**config.mk**
```make
export PLATFORM = asap7
export DESIGN_NAME = shift_register_n
export DESIGN_NICKNAME = d
export VERILOG_FILES = /design/src/rtl/shift_register_n.sv
export SDC_FILE = /design/constraint.sdc
export NUM_CORES = 1
export LEC_CHECK = 0
export BUFFER_PORTS_ARGS = -buffer_cell BUFx2_ASAP7_75t_R
export CORE_MARGIN = 2
export CORE_UTILIZATION = 35
export CORNER = BC
export CTS_CLUSTER_DIAMETER = 20
export DETAILED_ROUTE_END_ITERATION = 10
export GPL_TIMING_DRIVEN = 0
export REMOVE_ABC_BUFFERS = 1
export SLEW_MARGIN = 20
export SYNTH_ARGS = -nofsm -noshare
export SYNTH_HDL_FRONTEND = slang
export SYNTH_SLANG_ARGS = --single-unit
```
**constraint.sdc**
```tcl
# times in ps, capacitances in fF
create_clock -name clock -period 320 [get_ports clock]
set_input_delay 32 -clock clock [delete_from_list [all_inputs] [get_ports clock]]
set_output_delay 32 -clock clock [all_outputs]
set_load 3 [all_outputs]
```
**src/rtl/shift_register_n.sv**
```systemverilog
// Parametrised multi-mode shift register: parallel load, rotates, logical/arithmetic/serial shifts.
// Single-cycle load; multi-step ops run one bit per clock behind a start/busy/done handshake.
module shift_register_n #(
  parameter int WIDTH = 8,
  parameter int CNT_W = 4
) (
  input  logic             clock,
  input  logic             reset,
  input  logic             start,
  input  logic [2:0]       op,
  input  logic [CNT_W-1:0] amount,
  input  logic [WIDTH-1:0] data_in,
  input  logic             serial_in,
  output logic [WIDTH-1:0] q_out,
  output logic             serial_out,
  output logic             busy,
  output logic             done
);

  typedef enum logic [2:0] {
    OP_LOAD = 3'b000,
    OP_ROR  = 3'b001,
    OP_LSR  = 3'b010,
    OP_ASR  = 3'b011,
    OP_ROL  = 3'b100,
    OP_LSL  = 3'b101,
    OP_SSR  = 3'b110,
    OP_SSL  = 3'b111
  } op_t;

  typedef enum logic {
    IDLE  = 1'b0,
    SHIFT = 1'b1
  } state_t;

  state_t           state;
  op_t              op_lat;
  logic [CNT_W-1:0] cnt;

  // Result is {bit leaving the register, next register value} for one step.
  function automatic logic [WIDTH:0] step_fn(input op_t o, input logic [WIDTH-1:0] v,
                                             input logic s);
    logic [WIDTH:0] r;
    case (o)
      OP_ROR:  r = {v[0], v[0], v[WIDTH-1:1]};
      OP_LSR:  r = {v[0], 1'b0, v[WIDTH-1:1]};
      OP_ASR:  r = {v[0], v[WIDTH-1], v[WIDTH-1:1]};
      OP_ROL:  r = {v[WIDTH-1], v[WIDTH-2:0], v[WIDTH-1]};
      OP_LSL:  r = {v[WIDTH-1], v[WIDTH-2:0], 1'b0};
      OP_SSR:  r = {v[0], s, v[WIDTH-1:1]};
      OP_SSL:  r = {v[WIDTH-1], v[WIDTH-2:0], s};
      default: r = {1'b0, v};
    endcase
    return r;
  endfunction

  always_ff @(posedge clock or posedge reset) begin
    if (reset) begin
      state      <= IDLE;
      op_lat     <= OP_LOAD;
      cnt        <= '0;
      q_out      <= '0;
      serial_out <= 1'b0;
      busy       <= 1'b0;
      done       <= 1'b0;
    end else begin
      done <= 1'b0;
      case (state)
        IDLE: begin
          if (start) begin
            if (op_t'(op) == OP_LOAD) begin
              q_out <= data_in;
              done  <= 1'b1;
            end else if (amount == '0) begin
              done <= 1'b1;
            end else begin
              op_lat <= op_t'(op);
              cnt    <= amount;
              busy   <= 1'b1;
              state  <= SHIFT;
            end
          end
        end
        SHIFT: begin
          {serial_out, q_out} <= step_fn(op_lat, q_out, serial_in);
          cnt <= cnt - 1'b1;
          // Last step: hand back to IDLE so the next start lands while done is high.
          if (cnt == CNT_W'(1)) begin
            busy  <= 1'b0;
            done  <= 1'b1;
            state <= IDLE;
          end
        end
        default: state <= IDLE;
      endcase
    end
  end

endmodule
```
; ---- Word-level counts from Yosys, hierarchy flattened
; Index checks and enable logic that the tools add are counted.
[word_totals]
register_bits = 19
inputBits = 19
wordCells = 58
[classes]
n_addsub = 1
eq_ne = 16
n_mux = 23
bitwise_logic = 3
reduce_logical = 7
[ops]
columns = op, count
row1 = one-hot mux 9 bit (7 select lines), 1
row2 = two-way mux 8 bit, 2
row3 = one-hot mux 8 bit (2 select lines), 1
row4 = equality test 3 bit (second input constant), 4
row5 = two-way mux 1 bit, 12
row6 = two-way mux 4 bit, 3
row7 = AND reduction 4 bit, 3
row8 = != test 2 bit (second input constant), 5
row9 = != test 8 x 1 -> 1 bit (second input constant), 1
row10 = one-hot mux 4 bit (2 select lines), 1
row11 = != test 7 x 1 -> 1 bit (second input constant), 1
row12 = equality test 3 x 2 -> 1 bit (second input constant), 2
row13 = one-hot mux 1 bit (2 select lines), 3
row14 = AND reduction 3 bit, 2
row15 = equality test 4 x 1 -> 1 bit (second input constant), 1
row16 = logical NOT 4 bit, 1
row17 = subtractor 4 x 1 -> 4 bit (second input constant), 1
row18 = equality test 3 x 1 -> 1 bit (second input constant), 1
row19 = logical NOT 3 bit, 1
row20 = inverter 1 bit, 3
row21 = != test 2 x 1 -> 1 bit (second input constant), 1

; ---- Logic depth before layout (Yosys ltp)
; Gate-level depths: netlist of the first run.
[depth]
ltp_word = 5
mapped_depth = 6
depth_no_buf = 4

; ---- Worst setup path after synthesis of the first run
; Ideal clock, no wire load.
[synth_path]
kind = flip-flop to flip-flop
startpoint = register op_lat[1]
endpoint = register q_out[6]
setup_ps = 15.5
arrival_ps = 149.3
required_time_ps = 304.5
path_slack_ps = 155.1
path_stages_with_launch = 6
n_path_buf = 1
period_less_slack_ps = 164.9
cell_sequence = DFFASRHQNx1 -> INVx1 -> AO21x1 -> BUFx2 -> OA221x2 -> OAI22x1
[synth_between]
elab_chain_cells = 3
elab_cells_between_ends = 11
classes_between = eq/ne: 8 / mux: 2 / reduce/logical: 1
[synth_rtl]
columns = item, line_no
row1 = start: declaration, 37  ; op_t op_lat;
row2 = start signal: assignment, 77  ; op_lat <= op_t'(op);
row3 = equality test 3 bit (tied with other cells), 44  ; case (o)
row4 = one-hot mux 9 bit (7 select lines) / != test 8 x 1 -> 1 bit (equally long branches), --
row5 = one-hot mux 8 bit (2 select lines) / AND reduction 3 bit (equally long branches), --
row6 = end signal: assignment, 72  ; q_out <= data_in;
row7 = end signal: assignment, 85  ; {serial_out, q_out} <= step_fn(op_lat, q_out, serial_in);
row8 = end: declaration, 14  ; output logic [WIDTH-1:0] q_out,
; Parallel ways exist; a longest one is shown, timed or not.
; A chain may end at the register's enable or synchronous reset.

; ---- Worst setup path after layout of the first run
[layout_path]
startpoint = register state
endpoint = register q_out[2]
[layout_between]
elab_chain_cells = 3
elab_cells_between_ends = 6
classes_between = eq/ne: 3 / mux: 1 / bitwise: 1 / reduce/logical: 1
[layout_rtl]
columns = item, line_no
row1 = start: declaration, 36  ; state_t state;
row2 = start signal: assignment, 59  ; state <= IDLE;
row3 = start signal: assignment, 80  ; state <= SHIFT;
row4 = start signal: assignment, 91  ; state <= IDLE;
row5 = branches (longest 3 deep; another with != test 8 x 1 -> 1 bit), --
; Several ways; the timed one is not identified.

==> flow_summary.yaml, run 1 <==
run_status:
  status: "finished, final reports clean"
worst_setup_path:
  critPathKind: "register to register"
  cp.required_ps: 343
  crit_start: "state"
  path_delay_family: "simple AND/OR/NAND/NOR gates"
  reg2reg_depth: 4
  rr_endpoint: "q_out[2]"
  ff2ff_setup_slack_ps: 115
  path_buf_inv: 1
  end_kind: "register"
  cp_cell_sequence: "INVx3 -> AND4x2 -> NOR2x2 -> OAI22x1"
  cp.arrival_ps: 228
  cp-start-kind: "register"
  slowest_stage: "DFFASRHQNx1"
  rr_startpoint: "state"
  cp_max_fo: 21
  max_stage_delay_ps: 66
logic_synthesis:
  ys_seq_area_share_pct: 39.7
  synth-xor-area-share_pct: 0.964
  synthTopCellsByArea: "DFFASRHQNx1 (40%), OA221x2 (9.0%), OAI22x1 (6.4%), NOR2x1 (4.8%), INVx1 (4.3%)"
  synth_compound_area_share_pct: 29.4
  avgSynthCellArea_um2: 0.148
  synth_area_um2: 18.2
  synth.distinct_cells: 35
  synth-simple-area-share_pct: 21.2
  synth_fa_ha_area_share_pct: 0
  synth_top_cell_area_share_pct: 39.7
  synth_comb_area_leader: "compound AO/OA/AOI/OAI gates"
  ys_ff_latch: 19
  synth_ff_type: "DFFASRHQNx1"
  synthCells: 123
  async_flop_share_pct: 100
  synth_largest_area_cell: "DFFASRHQNx1"
  synth-warning-count: 1
sta:
  finalSetupViolCount: 0
  slew_headroom_pct: 62.5
  fin_setup_tns_ps: 0
  max_freq_mhz: 4880
  final-hold-violation-count: 0
  final_max_slew_viol_count: 0
  worst_slew_pin_slew_ps: 120
  rsz0062_at_grt: "no"
  finClkSkew_ps: 2.62
  fin_crit_ps: 205
  fin_crit_sh_pct: 64.0
route:
  routed-wl-m4_um: 22
  ant_nets: 0
  post_drt_via_cell_ratio: 5.92
  wl_per_cell_um: 1.75
  vias: 1297
  m2Wirelength_um: 154
  dr.pass1.iters: 2
  routed_wl_um: 384
  post-route-drc-count: 0
  drtIter0Drc: 26
  m3_length_um: 183
global_route:
  use_m4_pct: 1.39
  gr-usage-m2_pct: 7.98
  use_m3_pct: 7.42
  grt_first_pass_wirelength_um: 619
  busiest_layer: "M2"
  first_global_vias: 1266
  overflow: 0
  grt_start_max_net_pins: 22
  groute.usage.overall_pct: 3.79
layout:
  fin_nets: 187
  diodes: 0
  layout_commonest_cell: "BUFx2"
  finalNonFillerCells: 219
  areaGrowthSynthToFinish_pct: 22.2
  drive_gt1_share_pct: 35.9
  layout_common_cells: "BUFx2 (33), DFFASRHQNx1 (19), TIEHIx1 (19), INVx1 (18), NOR2x1 (10)"
clocking:
  cts_inserted_buffers: 3
  clock_sinks: 19
  clockRootBuffer: "BUFx2"
  clock_path_buffers: 2
  clk_latency_ps: 34
  cts_tree: "built"
  h-tree-depth: 1
  cts_setup_buffers: 0
  cts_hold_buf: 0
  cts.clk_slew.worst_paths_ps: 25
  cts_resized: 0
placed_design:
  place_inst: 215
  place_congestion: 0.517
  hpwl_um: 304
  portBuffers: 29
flow_run:
  max_cap_viol_count: 0
min_path:
  hold_class: "primary input to register"
  min_to: "cnt[0]"
  min_from: "amount[0]"
  hold_path_depth: 2
floorplanning:
  rows: 26
  die_h_um: 11.2
  core_area_um2: 50.0
  start_util_pct: 36.3
  dieArea_um2: 125
  io_pins: 30
  die_x_um: 11.2
power_and_ir_drop:
  ir_drop_uv: 4860
  p_leak_nw: 10.3
  power_density_mw_per_mm2: 30300
## final cells by class
| class | count | area (µm²) |
|---|---|---|
| fill | 256 | 27.9 |
| clock buffer | 4 | 0.292 |
| multi-input combinational | 77 | 9.36 |
| inverter | 19 | 0.860 |
| sequential | 19 | 7.20 |
| tap | 52 | 1.52 |
| tie | 19 | 0.831 |
| timing repair buffer | 29 | 2.11 |
## cell families (layout without fill, tap and decap cells)
group,count (synthesis),count (layout)
XOR/XNOR,1,1
AND/OR/NAND/NOR,39,39
flip-flops,19,19
AO/OA/AOI/OAI,37,37
other,1,19
buffers and inverters,26,52
## registers in the layout (all words and copies together) (netlist names)
name,count
state,1
cnt,4
busy,1
serial_out,1
done,1
q_out,8
op_lat,3
## synth_stat cells, drive strengths merged, types with 4 or more instances
master,instances
DFFASRHQN,19
OAI22,8
NOR2,11
OAI21,4
OA221,7
AO21,6
OR2,4
OR3,9
INV,19
OA21,6
BUF,7
## worst max-delay path by stage
stage	to	slack [ps]	cells after the start
after CTS	q_out[2]	117	4
final	q_out[2]	115	4
after floorplan	q_out[0]	138	4
after global placement	q_out[2]	120	4
after global routing	q_out[4]	108	4
after detailed placement	q_out[4]	119	4
## metal layers
metal | vias to the layer above | part of all wire, %
M4 | 22 | 5.7
M1 | 502 | -
M2 | 710 | 40
M5 | 0 | 6.0
M6 | 0 | 0
M7 | - | 0
M3 | 63 | 48
## where the power goes
part,internal (mW),leakage [nW],switching [mW]
registers,0.160,2.22,0.0704
clock network,0.0167,0.174,0.0282
logic,0.195,7.88,0.200
## through the flow
step	worst slack (ps)	utilization (%)	hold slack (ps)	instance area, µm²	total power [mW]
floorplan	138	-	37.2	18.3	0.562
global placement	120	43.7	38.3	21.9	0.627
detailed placement	119	43.7	38.4	21.9	0.632
CTS	117	44.3	13.2	22.2	0.676
global route	108	44.3	12.4	22.2	0.697
finish	115	44.3	14.2	22.2	0.671
(Power assumes the default switching activity.)
==> run 2: changes to the inputs <==
- clock period: 320 -> 170 ps (I/O delays scaled with it)
==> run 2 against run 1 <==
Against the previous run:
- critical path depth increased by 1
- via count is 5.4% higher
- clock power increased by 87%
- fmax rose by 24%
- sequential share of layout area decreased by 2.3 points
- power is 100% higher
- clock skew is 0.31 ps lower
- largest cell class unchanged
- sequential cell count unchanged
==> flow_summary.yaml, run 2 (synthesis gave the netlist of run 1 again) <==
run_status:
  status: "finished, final reports clean"
worst_setup_path:
  cp.arrival_ps: 187
  critPathKind: "register to register"
  rr_startpoint: "state"
  cp-start-kind: "register"
  cp_max_fo: 6
  end_kind: "register"
  cp.required_ps: 191
  crit_start: "state"
sta:
  final_max_slew_viol_count: 0
  finalSetupViolCount: 0
  worst_slew_pin_slew_ps: 121
  finClkSkew_ps: 2.31
  max_freq_mhz: 6040
  rsz0062_at_grt: "no"
  slew_headroom_pct: 62.3
  final-hold-violation-count: 0
  fin_crit_sh_pct: 97.5
  fin_crit_ps: 166
  fin_setup_tns_ps: 0
layout:
  fin_nets: 202
  n_fill_cell: 258
  diodes: 0
  multi_input_area_um2: 9.68
  final_area_um2: 23.8
  drive_gt1_share_pct: 42.9
  utilization_pct: 47.6
  layout_common_cells: "BUFx2 (34), DFFASRHQNx1 (19), TIEHIx1 (19), INVx1 (18), BUFx3 (12)"
  regMostFlops: "q_out"
  top_regs: "q_out (8), cnt (4), op_lat (3)"
  layout_commonest_cell: "BUFx2"
  areaGrowthSynthToFinish_pct: 31.3
  seqCellArea_um2: 7.20
  largest_reg_flops: 8
placed_design:
  place_congestion: 0.517
  portBuffers: 29
  hpwl_um: 304
  postPlaceCellArea_um2: 21.9
floorplanning:
  die_x_um: 11.2
  dieArea_um2: 125
  start_util_pct: 36.3
  io_pins: 30
  die_h_um: 11.2
  core_area_um2: 50.0
  rows: 26
clocking:
  clk_latency_ps: 33
  h-tree-depth: 1
  clockRootBuffer: "BUFx2"
  cts.clk_slew.worst_paths_ps: 24
  cts_inserted_buffers: 3
  clock_path_buffers: 2
  clock_sinks: 19
  cts_tree: "built"
power_and_ir_drop:
  p_leak_nw: 11.9
  net-switching-power_uw: 589
  switching_share_pct: 43.3
  ir_drop_uv: 8810
  p_int_uw: 772
  pwr-share-seq_pct: 30.8
  power_frac_comb_pct: 63.0
  power_density_mw_per_mm2: 57100
  clockPowerShare_pct: 6.2
route:
  vias: 1367
  dr.pass1.iters: 2
  drtIter0Drc: 26
  post-route-drc-count: 0
  wl_per_cell_um: 1.74
  routed_wl_um: 407
  post_drt_via_cell_ratio: 5.84
  ant_nets: 0
min_path:
  hold_class: "primary input to register"
  min_from: "amount[3]"
global_route:
  overflow: 0
  grt_first_pass_wirelength_um: 652
  groute.usage.overall_pct: 4.01
  first_global_vias: 1322
  grt_start_max_net_pins: 20
flow_run:
  max_cap_viol_count: 0
==> run 2: routing by layer <==
| layer | share of wire (%) | wire [µm] | GRT usage [%] |
|---|---|---|---|
| M7 | 0 | 0 | 0 |
| M6 | 0 | 0 | 0 |
| M5 | 5.9 | 24 | 1.76 |
| M4 | 7.1 | 29 | 1.32 |
| M3 | 48 | 196 | 8.01 |
| M2 | 38 | 156 | 8.40 |
==> run 2: area by class of cell <==
type	instances	share of cell area, %
Tap cell	52	6.36
Tie cell	19	3.49
Multi-Input combinational cell	77	40.6
Inverter	19	3.67
Sequential cell	19	30.2
Timing Repair inverter	1	0.245
Clock buffer	4	1.22
Timing Repair Buffer	43	14.2
==> run 2: final timing paths <==
kind	depth (start not counted)	slack [ps]	to
min in group asynchronous	2	9	serial_out
setup / recovery	5	4	op_lat[1]
hold reg to reg	1	38	busy
max in group asynchronous	2	141	op_lat[2]
hold / removal	3	4	cnt[3]
setup reg to reg	5	4	op_lat[1]
==> run 2: what timing repair did <==
item	4_1_cts	5_1_grt
hold buffers	1	0
endpoints found under the setup margin	14	10
endpoints found under the hold margin	1	0
cloned	1	0
setup buffers	10	3
pin swaps	2	2
resized for setup	6	0
==> run 2: power by group through the flow <==
stage               clock network [mW]  logic, mW  registers [mW]
finish                          0.0843      0.857           0.419
global route                    0.0902      0.894           0.427
CTS                             0.0871      0.830           0.424
detailed placement                   0      0.749           0.440
global placement                     0      0.742           0.437
floorplan                            0      0.635           0.423
==> run 2: worst max-delay path, cell delays in order, from the launching register on <==
cell,delay [ps]
DFFASRHQNx1,57
BUFx3,24
AND2x4,19
NAND3x2,14
OR2x4,23
OA21x2,15
==> run 2: metrics by stage <==
stage,power (mW),hold slack (ps),setup slack (ps),instances
2_1_floorplan,1.06,24.1,-12.0,134
3_3_place_gp,1.18,37.1,-30.0,215
3_5_place_dp,1.19,37.6,-31.3,215
4_1_cts,1.34,2.66,2.24,231
5_1_grt,1.41,2.24,1.10,234
6_report,1.36,3.81,4.33,234
==> run 3: changes to the inputs <==
- CELL_PAD_IN_SITES_DETAIL_PLACEMENT: not set -> 1
- CELL_PAD_IN_SITES_GLOBAL_PLACEMENT: not set -> 1
- PLACE_DENSITY_LB_ADDON: not set -> 0.1
==> run 3 against run 2 <==
Against the previous run:
- count of clock-buffer cells in the layout down 1
- critical endpoint is now q_out[0]
- hold slack worse by 1.7 ps
- largest power group unchanged
- first-iteration DRC count up 69%
- register-to-register slack worse by 3 ps
- combinational power up 6.7%
- critical path depth unchanged
- via count up 2.9%
==> flow_summary.yaml, run 3 (synthesis gave the netlist of run 1 again) <==
global_route:
  grt_start_max_net_pins: 20
  groute.usage.overall_pct: 4.43
  use_m3_pct: 8.85
  overflow: 0
  use_m4_pct: 1.81
  gr-usage-m2_pct: 9.13
  busiest_layer: "M2"
  first_global_vias: 1416
  grt_first_pass_wirelength_um: 706
route:
  routed_wl_um: 455
  drtIter0Drc: 44
  dr.pass1.iters: 3
  wl_per_cell_um: 1.90
  post_drt_via_cell_ratio: 5.86
  ant_nets: 0
  post-route-drc-count: 0
  vias: 1407
layout:
  multi_input_area_um2: 9.62
  seqCellArea_um2: 7.20
  fin_nets: 208
  utilization_pct: 48.5
  layout_common_cells: "BUFx2 (35), DFFASRHQNx1 (19), TIEHIx1 (19), INVx1 (18), BUFx3 (16)"
  top_regs: "q_out (8), cnt (4), op_lat (3)"
  diodes: 0
  n_fill_cell: 352
  regMostFlops: "q_out"
  areaGrowthSynthToFinish_pct: 33.8
  largest_reg_flops: 8
  layout_commonest_cell: "BUFx2"
  drive_gt1_share_pct: 44.7
power_and_ir_drop:
  power_density_mw_per_mm2: 58100
  finalPower_mw: 1.41
  ir_drop_uv: 9140
  p_leak_nw: 12.1
clocking:
  clockRootBuffer: "BUFx2"
  cts.clk_slew.worst_paths_ps: 28
  cts_inserted_buffers: 3
  h-tree-depth: 1
  clock_path_buffers: 2
  clk_latency_ps: 35
  clock_sinks: 19
  cts_tree: "built"
placed_design:
  place_congestion: 0.542
  portBuffers: 29
  post-place-ws_ps: -33.7
  hpwl_um: 326
worst_setup_path:
  slowest_stage: "DFFASRHQNx1"
  reg2reg_depth: 5
  path_buf_inv: 1
  cp-start-kind: "register"
  cp_cell_sequence: "BUFx3 -> OR2x2 -> OA22x2 -> OA221x2 -> OAI22x1"
  cp.arrival_ps: 191
  path_delay_family: "flip-flops"
  critPathKind: "register to register"
  max_stage_delay_ps: 62
  cp.required_ps: 192
  cp_max_fo: 5
  end_kind: "register"
  path_depth: 5
floorplanning:
  die_h_um: 11.2
  dieArea_um2: 125
  rows: 26
  core_area_um2: 50.0
  io_pins: 30
  die_x_um: 11.2
  start_util_pct: 36.3
min_path:
  hold_path_depth: 4
  hold_class: "primary input to register"
sta:
  setup_ws_ps: 1.08
  final_max_slew_viol_count: 0
  finClkSkew_ps: 2.87
  fin_crit_ps: 169
  rsz0062_at_grt: "yes"
  final-hold-violation-count: 0
  worst_slew_pin_slew_ps: 121
  finalSetupViolCount: 0
  slew_headroom_pct: 62.1
  max_freq_mhz: 5920
  fin_crit_sh_pct: 99.4
run_status:
  status: "finished, final reports clean"
flow_run:
  max_cap_viol_count: 0
-- run 3: per-layer routing --
| metal | wire length (µm) | vias to the layer above |
|---|---|---|
| M1 | - | 544 |
| M2 | 183 | 791 |
| M3 | 220 | 50 |
| M4 | 25 | 22 |
| M5 | 25 | 0 |
| M6 | 0 | 0 |
| M7 | 0 | - |
-- run 3: power by group --
group | internal (mW) | switching [mW]
clock | 0.0281 | 0.0601
sequential | 0.301 | 0.109
combinational | 0.470 | 0.445
total | 0.799 | 0.613
-- run 3: path summary, 6_finish.rpt --
kind	slack, ps	start	to
setup / recovery	1	op_lat[0]	q_out[0]
min in group asynchronous	6	reset	cnt[2]
hold / removal	2	data_in[2]	q_out[2]
max in group asynchronous	142	reset	q_out[7]
hold reg to reg	39	busy	busy
setup reg to reg	1	op_lat[0]	q_out[0]
-- run 3: area by class of cell --
type                            count  area share (%)
Multi-Input combinational cell     77            39.6
Sequential cell                    19            29.7
Timing Repair Buffer               49            16.0
Tap cell                           52            6.24
Inverter                           19            3.60
Tie cell                           19            3.42
Clock buffer                        3           0.900
Clock inverter                      1           0.360
Timing Repair inverter              1           0.240
-- run 3: through the flow --
| stage | TNS, ps | hold WS (ps) | cells | cell area [µm²] |
|---|---|---|---|---|
| 6_report | 0 | 2.15 | 240 | 24.3 |
| 5_1_grt | -2.70 | 1.22 | 240 | 24.3 |
| 4_1_cts | 0 | 0.196 | 233 | 23.7 |
| 3_5_place_dp | -263 | 38.1 | 215 | 21.9 |
| 3_3_place_gp | -249 | 37.4 | 215 | 21.9 |
| 2_1_floorplan | -84.1 | 24.1 | 134 | 18.3 |
-- run 3: timing repair --
| item | 4_1_cts | 5_1_grt |
|---|---|---|
| pin swaps | 1 | 2 |
| resized for setup | 4 | 1 |
| hold buffers | 2 | 1 |
| setup buffers | 11 | 6 |
| setup endpoints to repair | 15 | 11 |
| hold endpoints to repair | 2 | 1 |
| gates cloned | 1 | 0 |
-- run 3: worst reg2reg max path: stages (launching register included) --
cell         delay, ps
DFFASRHQNx1         62
BUFx3               23
OR2x2               18
OA22x2              20
OA221x2             23
OAI22x1             10
